--- src/rtl/uart_tx_injector_pkg.sv ---
// Shared constants and types for the UART transmit injector.
package uart_tx_injector_pkg;

  localparam logic [1:0] PAR_NONE = 2'b00;
  localparam logic [1:0] PAR_EVEN = 2'b01;
  localparam logic [1:0] PAR_ODD  = 2'b10;

  typedef enum logic [2:0] {
    st_idle,
    st_gap,
    st_start,
    st_data,
    st_parity,
    st_stop1,
    st_stop2
  } tx_state_t;

endpackage

--- src/rtl/sync_fifo.sv ---
// Single-clock first-word-fall-through FIFO with occupancy output.
// Pointers carry an extra wrap bit so full and empty are distinguishable.
module sync_fifo #(
  parameter int WIDTH = 8,
  parameter int DEPTH = 16
) (
  input  logic                     clk,
  input  logic                     reset,
  input  logic                     push_valid,
  output logic                     push_ready,
  input  logic [WIDTH-1:0]         push_data,
  input  logic                     pop,
  output logic [WIDTH-1:0]         pop_data,
  output logic                     empty,
  output logic [$clog2(DEPTH):0]   level
);

  localparam int AW = $clog2(DEPTH);

  logic [WIDTH-1:0] mem [DEPTH];
  logic [AW:0]      wr_ptr;
  logic [AW:0]      rd_ptr;
  logic             full;
  logic             do_push;
  logic             do_pop;

  assign level    = wr_ptr - rd_ptr;
  assign empty    = (level == '0);
  assign full     = (level == (AW+1)'(DEPTH));
  // A pop in the same cycle frees the slot being written, so a full FIFO
  // still accepts a push when it is also being read.
  assign push_ready = !full || pop;
  assign do_push  = push_valid && push_ready;
  assign do_pop   = pop && !empty;
  assign pop_data = mem[rd_ptr[AW-1:0]];

  // Storage array write port.
  always_ff @(posedge clk) begin
    if (do_push) begin
      mem[wr_ptr[AW-1:0]] <= push_data;
    end
  end

  // Read/write pointer advance.
  always_ff @(posedge clk) begin
    if (reset) begin
      wr_ptr <= '0;
      rd_ptr <= '0;
    end else begin
      if (do_push) wr_ptr <= wr_ptr + (AW+1)'(1);
      if (do_pop)  rd_ptr <= rd_ptr + (AW+1)'(1);
    end
  end

endmodule

--- src/rtl/uart_tx_injector.sv ---
// UART transmitter fed by a byte FIFO, with programmable frame format and
// per-byte error injection (parity flip, shortened first stop bit).
module uart_tx_injector
  import uart_tx_injector_pkg::*;
#(
  parameter int DATA_BITS  = 8,
  parameter int FIFO_DEPTH = 16,
  parameter int DIV_W      = 16
) (
  input  logic                          clk,
  input  logic                          reset,
  input  logic [DIV_W-1:0]              io_div,
  input  logic [1:0]                    io_parity,
  input  logic                          io_stop2,
  input  logic [3:0]                    io_gap,
  input  logic                          io_push_valid,
  output logic                          io_push_ready,
  input  logic [DATA_BITS-1:0]          io_push_data,
  input  logic                          io_push_inj_parity,
  input  logic                          io_push_inj_frame,
  output logic                          io_txd,
  output logic                          io_busy,
  output logic [$clog2(FIFO_DEPTH):0]   io_level,
  output logic [31:0]                   io_sent
);

  localparam int EW = DATA_BITS + 2;
  localparam int BW = $clog2(DATA_BITS);

  tx_state_t          state;
  logic [DIV_W-1:0]   cnt;
  logic [3:0]         gap_cnt;
  logic [BW-1:0]      bit_idx;
  logic [DATA_BITS-1:0] shreg;
  logic               par_bit;
  logic [DIV_W-1:0]   sh_div;
  logic [1:0]         sh_par;
  logic               sh_stop2;
  logic               sh_inj_frame;

  logic [EW-1:0]        head;
  logic [DATA_BITS-1:0] head_data;
  logic                 head_inj_parity;
  logic                 head_inj_frame;
  logic                 fifo_empty;
  logic                 pop;
  logic                 frame_end;
  logic [1:0]           par_mode;
  logic                 par_calc;
  logic [DIV_W+1:0]     two_bits;
  logic [DIV_W+1:0]     stop_low;
  logic [DIV_W+1:0]     next_k;
  logic                 stop1_first;

  sync_fifo #(
    .WIDTH (EW),
    .DEPTH (FIFO_DEPTH)
  ) u_fifo (
    .clk        (clk),
    .reset      (reset),
    .push_valid (io_push_valid),
    .push_ready (io_push_ready),
    .push_data  ({io_push_inj_frame, io_push_inj_parity, io_push_data}),
    .pop        (pop),
    .pop_data   (head),
    .empty      (fifo_empty),
    .level      (io_level)
  );

  assign head_data       = head[DATA_BITS-1:0];
  assign head_inj_parity = head[DATA_BITS];
  assign head_inj_frame  = head[DATA_BITS+1];

  assign frame_end = (cnt == '0) &&
                     ((state == st_stop2) || (state == st_stop1 && !sh_stop2));
  // Popping straight out of the final stop cycle lets frames run back-to-back
  // without passing through an idle cycle.
  assign pop = !fifo_empty && ((state == st_idle) || frame_end);

  assign par_mode = (io_parity == PAR_EVEN || io_parity == PAR_ODD) ? io_parity : PAR_NONE;
  assign par_calc = (^head_data) ^ (io_parity == PAR_ODD) ^ head_inj_parity;

  // Shortened stop bit: low for floor(2*(div+1)/3) cycles. next_k is the index
  // within STOP1 of the cycle that the registered io_txd is about to present.
  assign two_bits    = ({2'b00, sh_div} + (DIV_W+2)'(1)) << 1;
  assign stop_low    = two_bits / (DIV_W+2)'(3);
  assign next_k      = {2'b00, sh_div} - {2'b00, cnt} + (DIV_W+2)'(1);
  assign stop1_first = !(sh_inj_frame && (stop_low != '0));

  assign io_busy = (state != st_idle) || !fifo_empty;

  // Frame FSM, bit timer, shifter and registered serial output.
  always_ff @(posedge clk) begin
    if (reset) begin
      state        <= st_idle;
      io_txd       <= 1'b1;
      io_sent      <= '0;
      cnt          <= '0;
      gap_cnt      <= '0;
      bit_idx      <= '0;
      shreg        <= '0;
      par_bit      <= 1'b0;
      sh_div       <= '0;
      sh_par       <= PAR_NONE;
      sh_stop2     <= 1'b0;
      sh_inj_frame <= 1'b0;
    end else begin
      if (frame_end) io_sent <= io_sent + 32'd1;

      if (pop) begin
        sh_div       <= io_div;
        sh_par       <= par_mode;
        sh_stop2     <= io_stop2;
        sh_inj_frame <= head_inj_frame;
        shreg        <= head_data;
        par_bit      <= par_calc;
        cnt          <= io_div;
        bit_idx      <= '0;
        if (io_gap != 4'd0) begin
          state   <= st_gap;
          gap_cnt <= io_gap - 4'd1;
          io_txd  <= 1'b1;
        end else begin
          state   <= st_start;
          gap_cnt <= '0;
          io_txd  <= 1'b0;
        end
      end else if (state != st_idle && cnt != '0) begin
        cnt <= cnt - DIV_W'(1);
        if (state == st_stop1) io_txd <= !(sh_inj_frame && (next_k < stop_low));
      end else begin
        cnt <= sh_div;
        unique case (state)
          st_idle: io_txd <= 1'b1;
          st_gap: begin
            if (gap_cnt == 4'd0) begin
              state  <= st_start;
              io_txd <= 1'b0;
            end else begin
              gap_cnt <= gap_cnt - 4'd1;
            end
          end
          st_start: begin
            state  <= st_data;
            io_txd <= shreg[0];
            shreg  <= shreg >> 1;
          end
          st_data: begin
            if (bit_idx == BW'(DATA_BITS-1)) begin
              if (sh_par != PAR_NONE) begin
                state  <= st_parity;
                io_txd <= par_bit;
              end else begin
                state  <= st_stop1;
                io_txd <= stop1_first;
              end
            end else begin
              bit_idx <= bit_idx + BW'(1);
              io_txd  <= shreg[0];
              shreg   <= shreg >> 1;
            end
          end
          st_parity: begin
            state  <= st_stop1;
            io_txd <= stop1_first;
          end
          st_stop1: begin
            state  <= sh_stop2 ? st_stop2 : st_idle;
            io_txd <= 1'b1;
          end
          st_stop2: begin
            state  <= st_idle;
            io_txd <= 1'b1;
          end
          default: begin
            state  <= st_idle;
            io_txd <= 1'b1;
          end
        endcase
      end
    end
  end

endmodule

--- config.mk ---
export PLATFORM = asap7
export DESIGN_NAME = uart_tx_injector
export DESIGN_NICKNAME = d
export VERILOG_FILES = /design/src/rtl/uart_tx_injector_pkg.sv /design/src/rtl/sync_fifo.sv /design/src/rtl/uart_tx_injector.sv
export SDC_FILE = /design/constraint.sdc
export NUM_CORES = 1
export LEC_CHECK = 0
export ABC_AREA = 1
export BUFFER_PORTS_ARGS = -buffer_cell BUFx2_ASAP7_75t_R
export CORE_ASPECT_RATIO = 1.4
export CORE_MARGIN = 1
export CORE_UTILIZATION = 25
export CORNER = TC
export DETAILED_ROUTE_END_ITERATION = 8
export PLACE_DENSITY_LB_ADDON = 0.25
export SYNTH_ARGS = -nofsm -noshare
export SYNTH_HDL_FRONTEND = slang
export SYNTH_SLANG_ARGS = --single-unit
export TNS_END_PERCENT = 50
--- constraint.sdc ---
# times in ps, capacitances in fF
create_clock -name clk -period 1415 [get_ports clk]
set_input_delay 141.5 -clock clk [delete_from_list [all_inputs] [get_ports clk]]
set_output_delay 141.5 -clock clk [all_outputs]
set_load 0.5 [all_outputs]
==> reports/metrics.cfg, run 1 <==
[route]
dr.pass1.iters = 4
finalWirelength_mm = 5.04
wl_per_cell_um = 2.30
detail-route-antenna-nets = 0
avgViaCountPerCell = 6.85
drtIter0Drc = 267
drcViolationCount = 0
dr_total_vias = 15008

[cts]
clock-root-buffer = BUFx8
cts_sinks = 262
ctsHoldBuffers = 0
post_cts_resized = 0
path_clk_slew_ps = 17
cts_tree = done
cts_max_level = 1
postCtsSetupBuffers = 0
clkLatencyLatePin_ps = 91
clock_path_buffers = 3
numCtsBuffers = 17

[setup_path]
crit_slowest_cell = DFFHQNx1
max_stage_delay_ps = 85
cp_max_fo = 7
cp-end-kind = flip-flop
worstPathArrival_ps = 1018
path_class = reg -> reg
crit_required_ps = 1488
critPathMostFrequentCell = OAI21x1
startpoint_type = flip-flop

[synthesis]
yosys.area.top_type = DFFHQNx1
synth_top_area_frac = 0.344
ys_ff_latch = 262
synthFlopType = DFFHQNx1
synth-xor-area-share = 0.0419
avgSynthCellArea_um2 = 0.120
yosysUniqueCellTypes = 37
synthSimpleGateAreaFrac = 0.250
syn-num-nets = 1890
ys_seq_area_frac = 0.344
synth_fa_ha_area_frac = 0.00610
synth_common_cells = 265 x AO21x1, 262 x DFFHQNx1, 220 x NAND2x1
synth_comb_area_leader = compound AO/OA/AOI/OAI gates
synth-compound-area-share = 0.286
yosys-top-cells-area = DFFHQNx1 34%, AO21x1 10%, NAND2x1 8.7%
synth.most_common_cell = AO21x1
yosys_warnings = 1
async_flop_share = 0
synth_cells = 1848
syn_area_um2 = 222

[sta]
worst_pin_slew_ps = 215
layout_min_cycle_time_ps = 945
holdWs_ps = 49.9
finalCritPeriodShare = 0.668
finalSetupViolCount = 0
fin_skew_ps = 10.7
fin_ws_ps = 470
setup_tns_ps = 0
drv_slew = 0
relSlewSlack = 0.327
rsz0062_at_grt = no
hold_viol = 0
clock.fmax_mhz = 1060

[cells_and_area]
fillers = 3924
nNetsFinal = 1897
num_antenna_cells = 0
area_growth_pct = 7.32
drive_above_1_share = 0.239

[die]
dieWidth_um = 27.2
pin_count = 76
die_y_um = 37.3
start_util = 0.252
fp-row-count = 130
coreArea_um2 = 883
design.die.area_um2 = 1010

[pwr]
ir_drop_mv = 1.84
p_leak_nw = 207
p_per_area_nw_per_um2 = 6390
power_mw = 1.52

[grt]
grt_pass1_vias = 13901
grt_usage = 0.0587
grt-ovfl-total = 0
grt_pass1_wl_mm = 7.63
grt_max_degree = 57

[place]
portBuffers = 75
place_congestion = 0.559
place_hpwl_mm = 3.66
place_ws_ps = 471

[outcome]
status = complete, no violations

[flow_run]
maxCapViolCount = 0

[min_path]
hold_path_class = reg -> reg

## flip-flops by register name (all words and copies together), names as in the netlist, named ones only
signal,cells
bit_idx,3
cnt,16
gap_cnt,4
io_sent,32
io_txd,1
par_bit,1
sh_div,16
sh_inj_frame,1
sh_par,2
sh_stop2,1
shreg,8
state,3
u_fifo.mem,160
u_fifo.rd_ptr,5
u_fifo.wr_ptr,5
## metrics by stage
step	cell area (um2)	utilization	std cells
2_1_floorplan	222	-	1848
3_3_place_gp	231	0.261	2162
3_5_place_dp	231	0.261	2162
4_1_cts	238	0.270	2191
5_1_grt	238	0.270	2191
6_report	238	0.270	2191
## worst max-delay path, delay by kind of cell, from the launching register on
family | cells | cell delay, ps
AOI/OAI and AO/OA | 15 | 324
buffers and inverters | 6 | 92
DFF | 1 | 85
and+or+nand+nor | 19 | 418
## cell usage in the layout (no fill, tap or decap), types with 6 or more instances in the layout
cell      synthesis  final
AO21x1          265    265
DFFHQNx1        262    261
NAND2x1         220    220
INVx1           193    191
OA21x2          176    176
NOR2x1          145    145
AND3x1          104    104
AOI21x1          85     85
BUFx2            94     77
AND2x2           53     53
XOR2x2           47     47
OAI21x1          46     46
OR3x1            30     30
NAND2x2          15     15
NAND3x1          14     14
BUFx16f           0     14
AOI211x1         13     13
XNOR2x2          11     11
AO32x1           11     11
BUFx3             2     10
INVx2             7      9
NOR2x2            8      8
OA211x2           7      7
AND5x1            7      7
FAx1              6      6
## path summary, 6_finish.rpt
kind / startpoint / endpoint / slack [ps] / cells past startpoint
setup reg to reg: sh_div[0]$_SDFFE_PP0P_ / io_txd$_SDFFE_PP1P_ / 470 / 40
hold reg to reg: sh_par[0]$_SDFFE_PP0P_ / sh_par[0]$_SDFFE_PP0P_ / 50 / 1
hold / removal: sh_par[0]$_SDFFE_PP0P_ / sh_par[0]$_SDFFE_PP0P_ / 50 / 1
setup / recovery: sh_div[0]$_SDFFE_PP0P_ / io_txd$_SDFFE_PP1P_ / 470 / 40
## per-layer routing
layer	track usage	wire (um)
M2	0.121	1890
M3	0.139	2800
M4	0.0101	241
M5	0.0102	98
M6	0	0
M7	0	0
## logic make-up (layout without fill, tap and decap cells)
group | Yosys count | in the layout
XOR/XNOR | 58 | 58
buffers and inverters | 297 | 314
flip-flops | 262 | 262
AND/OR/NAND/NOR | 604 | 604
AO/OA/AOI/OAI | 620 | 620
adder cells (fa/ha/maj) | 7 | 7
## power by group
part | internal [mW] | total [mW] | switching, mW
registers | 0.296 | 0.342 | 0.0466
clock network | 0.0999 | 0.184 | 0.0841
logic | 0.431 | 0.998 | 0.567
total | 0.827 | 1.52 | 0.697
## area by class of cell
type | instances | area [um2] | area share
clock buffer | 25 | 6.59 | 0.0276
inverter | 200 | 8.88 | 0.0372
clock inverter | 4 | 0.962 | 0.00404
tap | 326 | 9.51 | 0.0399
multi-input combinational | 1289 | 130 | 0.544
timing repair buffer | 85 | 6.34 | 0.0266
sequential | 262 | 76.4 | 0.320
(Power assumes the default switching activity.)
==> run 2: changes to the inputs <==
==> constraint.sdc (replaced) <==
# times in ps, capacitances in fF
create_clock -name clk -period 900 [get_ports clk]
set_input_delay 90 -clock clk [delete_from_list [all_inputs] [get_ports clk]]
set_output_delay 90 -clock clk [all_outputs]
set_load 0.5 [all_outputs]
==> reports/metrics.cfg, run 2 (same netlist as run 1, synthesis figures left out) <==
[cts]
clock-root-buffer = BUFx8
path_clk_slew_ps = 18
cts_tree = done
numCtsBuffers = 16
ctsHoldBuffers = 0
clkLatencyLatePin_ps = 90
cts_max_level = 1
clock_path_buffers = 3
cts_sinks = 262

[route]
wl_per_cell_um = 2.27
drtIter0Drc = 238
avgViaCountPerCell = 6.85
finalWirelength_mm = 5.06
dr.pass1.iters = 4
drcViolationCount = 0
detail-route-antenna-nets = 0
dr_total_vias = 15293

[sta]
relSlewSlack = 0.177
hold_viol = 0
worst_pin_slew_ps = 263
rsz0062_at_grt = yes
finalCritPeriodShare = 0.977
finalSetupViolCount = 0
setup_tns_ps = 0
fin_skew_ps = 9.26
clock.fmax_mhz = 1140
layout_min_cycle_time_ps = 879
drv_slew = 0

[cells_and_area]
largest_reg_flops = 160
fin_util = 0.274
layout_commonest_cell = AO21x1
nNetsFinal = 1937
final_cells = 2231
num_antenna_cells = 0
area_growth_pct = 8.97
layout_common_cells = 265 x AO21x1, 261 x DFFHQNx1, 215 x NAND2x1
drive_above_1_share = 0.260

[min_path]
hold_end = sh_stop2$_SDFFE_PP0P_
hold-path-cell-count = 2
hold_path_class = in -> reg
min_from = io_stop2

[die]
design.die.area_um2 = 1010
start_util = 0.252
pin_count = 76
coreArea_um2 = 883
fp-row-count = 130
die_y_um = 37.3
dieWidth_um = 27.2

[outcome]
status = complete, no violations

[pwr]
p_leak_nw = 213
p_per_area_nw_per_um2 = 10200
ir_drop_mv = 3.69

[place]
place_hpwl_mm = 3.71
dp.cells = 2184
portBuffers = 75
place_congestion = 0.555

[setup_path]
cp-end-kind = flip-flop
crit_slowest_cell = DFFHQNx1
reg2reg_from = sh_div[9]$_SDFFE_PP0P_
worstPathArrival_ps = 952
timing.rr.end = io_txd$_SDFFE_PP1P_
cp_max_fo = 4
rrSetupSlack_ps = 21
critPathMostFrequentCell = OAI21x1
max_stage_delay_ps = 65
path_class = reg -> reg
reg2reg_depth = 42
startpoint_type = flip-flop
crit_required_ps = 973

[flow_run]
maxCapViolCount = 0

[grt]
grt_use_m3 = 0.137
grt-busiest-layer = M3
grt_max_degree = 82
grt_pass1_wl_mm = 7.69
grt_usage = 0.0589
grt-ovfl-total = 0
m2_usage = 0.123
grt_pass1_vias = 14319
grtUsagem4 = 0.00936

run 2: changes by cell type in the layout (fill, tap and decap cells not counted), moves of 2 or more:
cell / previous run / this run
BUFx3: 10 / 48
NAND2x1: 220 / 215
NAND2x2: 15 / 20
BUFx6f: 0 / 3
INVx8: 2 / 0
NOR2x1: 145 / 143
NOR2x2: 8 / 10
run 2: through the flow:
step / worst slack, ps / hold WS [ps] / total power [mW] / cell area (um2)
2_1_floorplan: 28.4 / 48.2 / 1.97 / 222
3_3_place_gp: 17.5 / 49.4 / 2.14 / 233
3_5_place_dp: -2.52 / 50.2 / 2.15 / 233
4_1_cts: 2.04 / 34.2 / 2.43 / 240
5_1_grt: -24.2 / 33.5 / 2.58 / 242
6_report: 20.7 / 37.3 / 2.47 / 242
run 2: critical path, delay by kind of cell (launching register included):
family	cells	cell delay, ps
and+or+nand+nor	22	404
AOI/OAI and AO/OA	14	281
buffers and inverters	6	108
DFF	1	65
run 2: worst max path at each step:
stage,startpoint,endpoint,slack [ps],cells past startpoint
after global placement,sh_div[0]$_SDFFE_PP0P_,io_txd$_SDFFE_PP1P_,17,38
after floorplan,sh_div[2]$_SDFFE_PP0P_,io_txd$_SDFFE_PP1P_,28,42
after global routing,sh_div[12]$_SDFFE_PP0P_,io_txd$_SDFFE_PP1P_,-24,42
after detailed placement,sh_div[0]$_SDFFE_PP0P_,io_txd$_SDFFE_PP1P_,-3,38
after CTS,sh_div[0]$_SDFFE_PP0P_,io_txd$_SDFFE_PP1P_,2,38
final,sh_div[9]$_SDFFE_PP0P_,io_txd$_SDFFE_PP1P_,21,42
run 2: area by class of cell:
type | instances | area [um2]
Tap cell | 326 | 9.51
Timing Repair Buffer | 126 | 10.1
Sequential cell | 262 | 76.4
Clock buffer | 24 | 6.24
Fill cell | 3951 | 641
Inverter | 200 | 8.89
Clock inverter | 4 | 0.642
Multi-Input combinational cell | 1289 | 130
run 2: where the power goes:
group	internal (mW)	total [mW]	switching [mW]
sequential	0.464	0.518	0.0538
clock	0.148	0.277	0.129
combinational	0.744	1.67	0.929
total	1.36	2.47	1.11
run 2: what timing repair did:
action | CTS | global route
endpoints found under the setup margin | 0 | 1
setup buffers | 0 | 19
resized for setup | 0 | 9
run 2: metal layers:
metal | wire length (um) | share of wire | up-vias
M1 | - | - | 6205
M2 | 1910 | 0.38 | 8451
M3 | 2770 | 0.55 | 540
M4 | 252 | 0.050 | 97
M5 | 122 | 0.024 | 0
M6 | 0 | 0 | 0
M7 | 0 | 0 | -
==> run 3: changes to the inputs <==
--- a/config.mk
+++ b/config.mk
@@ -8,8 +8,8 @@
 export ABC_AREA = 1
 export BUFFER_PORTS_ARGS = -buffer_cell BUFx2_ASAP7_75t_R
 export CORE_ASPECT_RATIO = 1.4
-export CORE_MARGIN = 1
-export CORE_UTILIZATION = 25
+export CORE_MARGIN = 1.5
+export CORE_UTILIZATION = 45
 export CORNER = TC
 export DETAILED_ROUTE_END_ITERATION = 8
 export PLACE_DENSITY_LB_ADDON = 0.25
==> reports/metrics.cfg, run 3 (same netlist as run 1, synthesis figures left out) <==
[min_path]
min_from = io_stop2
hold_path_class = in -> reg
hold-path-cell-count = 2
hold_end = sh_stop2$_SDFFE_PP0P_

[cells_and_area]
drive_above_1_share = 0.266
nNetsFinal = 1950
multi_input_area_um2 = 130
area_growth_pct = 7.61
regArea_um2 = 76.4
fin_util = 0.492
num_antenna_cells = 0
fillers = 2579
layout_commonest_cell = AO21x1
layout_common_cells = 265 x AO21x1, 261 x DFFHQNx1, 217 x NAND2x1
largest_reg_flops = 160

[route]
wl_per_cell_um = 2.17
drtIter0Drc = 270
wl_m4_um = 227
dr_total_vias = 15375
dr_wl_m3_mm = 2.55
finalWirelength_mm = 4.57
drcViolationCount = 0
avgViaCountPerCell = 7.29
wl_m2_mm = 1.68
dr.pass1.iters = 4
detail-route-antenna-nets = 0

[die]
fp-row-count = 96
start_util = 0.457
coreArea_um2 = 486
die_y_um = 29.3
pin_count = 76
dieWidth_um = 21.8
design.die.area_um2 = 638

[sta]
hold_viol = 0
holdWs_ps = 29.9
fin_skew_ps = 8.58
layout_min_cycle_time_ps = 895
finalSetupViolCount = 0
worst_pin_slew_ps = 215
setup_tns_ps = 0
clock.fmax_mhz = 1120
finalCritPeriodShare = 0.994
relSlewSlack = 0.329
drv_slew = 0
rsz0062_at_grt = yes

[cts]
cts_sinks = 262
cts_tree = done
ctsHoldBuffers = 0
numCtsBuffers = 16
clkLatencyLatePin_ps = 86
clock-root-buffer = BUFx8
path_clk_slew_ps = 18
clock_path_buffers = 3
cts_max_level = 1

[grt]
grt-busiest-layer = M3
grt_usage = 0.0843
grt_pass1_vias = 14289
grtUsagem4 = 0.00889
m2_usage = 0.174
grt_pass1_wl_mm = 7.18
grt-ovfl-total = 0
grt_use_m3 = 0.202
grt_max_degree = 65

[flow_run]
maxCapViolCount = 0

[setup_path]
path_buf_inv = 6
cp-end-kind = flip-flop
critPathMostFrequentCell = OAI21x1
startpoint_type = flip-flop
path_class = reg -> reg
crit_family = simple AND/OR/NAND/NOR gates
cp_max_fo = 7
crit_slowest_cell = DFFHQNx1
rrSetupSlack_ps = 5
crit_required_ps = 970
timing.rr.end = io_txd$_SDFFE_PP1P_
max_stage_delay_ps = 68
reg2reg_from = sh_div[6]$_SDFFE_PP0P_
cp-startpoint = sh_div[6]$_SDFFE_PP0P_
reg2reg_depth = 41
worstPathArrival_ps = 964

[outcome]
status = complete, no violations

[place]
place_congestion = 0.582
place_hpwl_mm = 3.27
portBuffers = 75

[pwr]
ir_drop_mv = 4.18
p_leak_nw = 215
p_per_area_nw_per_um2 = 10200

## run 3: stage by stage
step                cell area, um2  std cells  total power, mW  setup WS, ps
floorplan                      222       1848             1.97          28.4
global placement               229       2045             2.11          14.2
detailed placement             229       2045             2.13         -9.46
CTS                            236       2085             2.41          2.05
global route                   239       2110             2.55         -33.7
finish                         239       2110             2.45          5.44
## run 3: area by class of cell
type / count / area share
sequential: 262 / 0.320
inverter: 200 / 0.0374
tap: 192 / 0.0234
clock buffer: 26 / 0.0261
clock inverter: 2 / 0.00195
timing repair buffer: 139 / 0.0468
multi-input combinational: 1289 / 0.545
## run 3: timing repair
item | 4_1_cts | 5_1_grt
resized for setup | 2 | 10
pin swaps | 6 | 54
cloned | 0 | 0
endpoints found under the setup margin | 1 | 1
setup buffers | 12 | 25
## run 3: worst max path at each step
| stage | to | slack [ps] | depth (start not counted) |
|---|---|---|---|
| 2_1_floorplan | io_txd$_SDFFE_PP1P_ | 28 | 42 |
| 3_3_place_gp | io_txd$_SDFFE_PP1P_ | 14 | 40 |
| 3_5_place_dp | io_txd$_SDFFE_PP1P_ | -9 | 40 |
| 4_1_cts | io_txd$_SDFFE_PP1P_ | 2 | 39 |
| 5_1_grt | io_txd$_SDFFE_PP1P_ | -34 | 41 |
| 6_report | io_txd$_SDFFE_PP1P_ | 5 | 41 |
## run 3: layer usage
metal | vias to the layer above | share of wire
M7 | - | 0
M6 | 0 | 0
M5 | 2 | 0.026
M4 | 96 | 0.050
M3 | 526 | 0.56
M2 | 8522 | 0.37
M1 | 6229 | -
## run 3: power by group
group	switching [mW]	internal, mW
registers	0.0585	0.464
clock network	0.124	0.144
logic	0.916	0.742
total	1.10	1.35
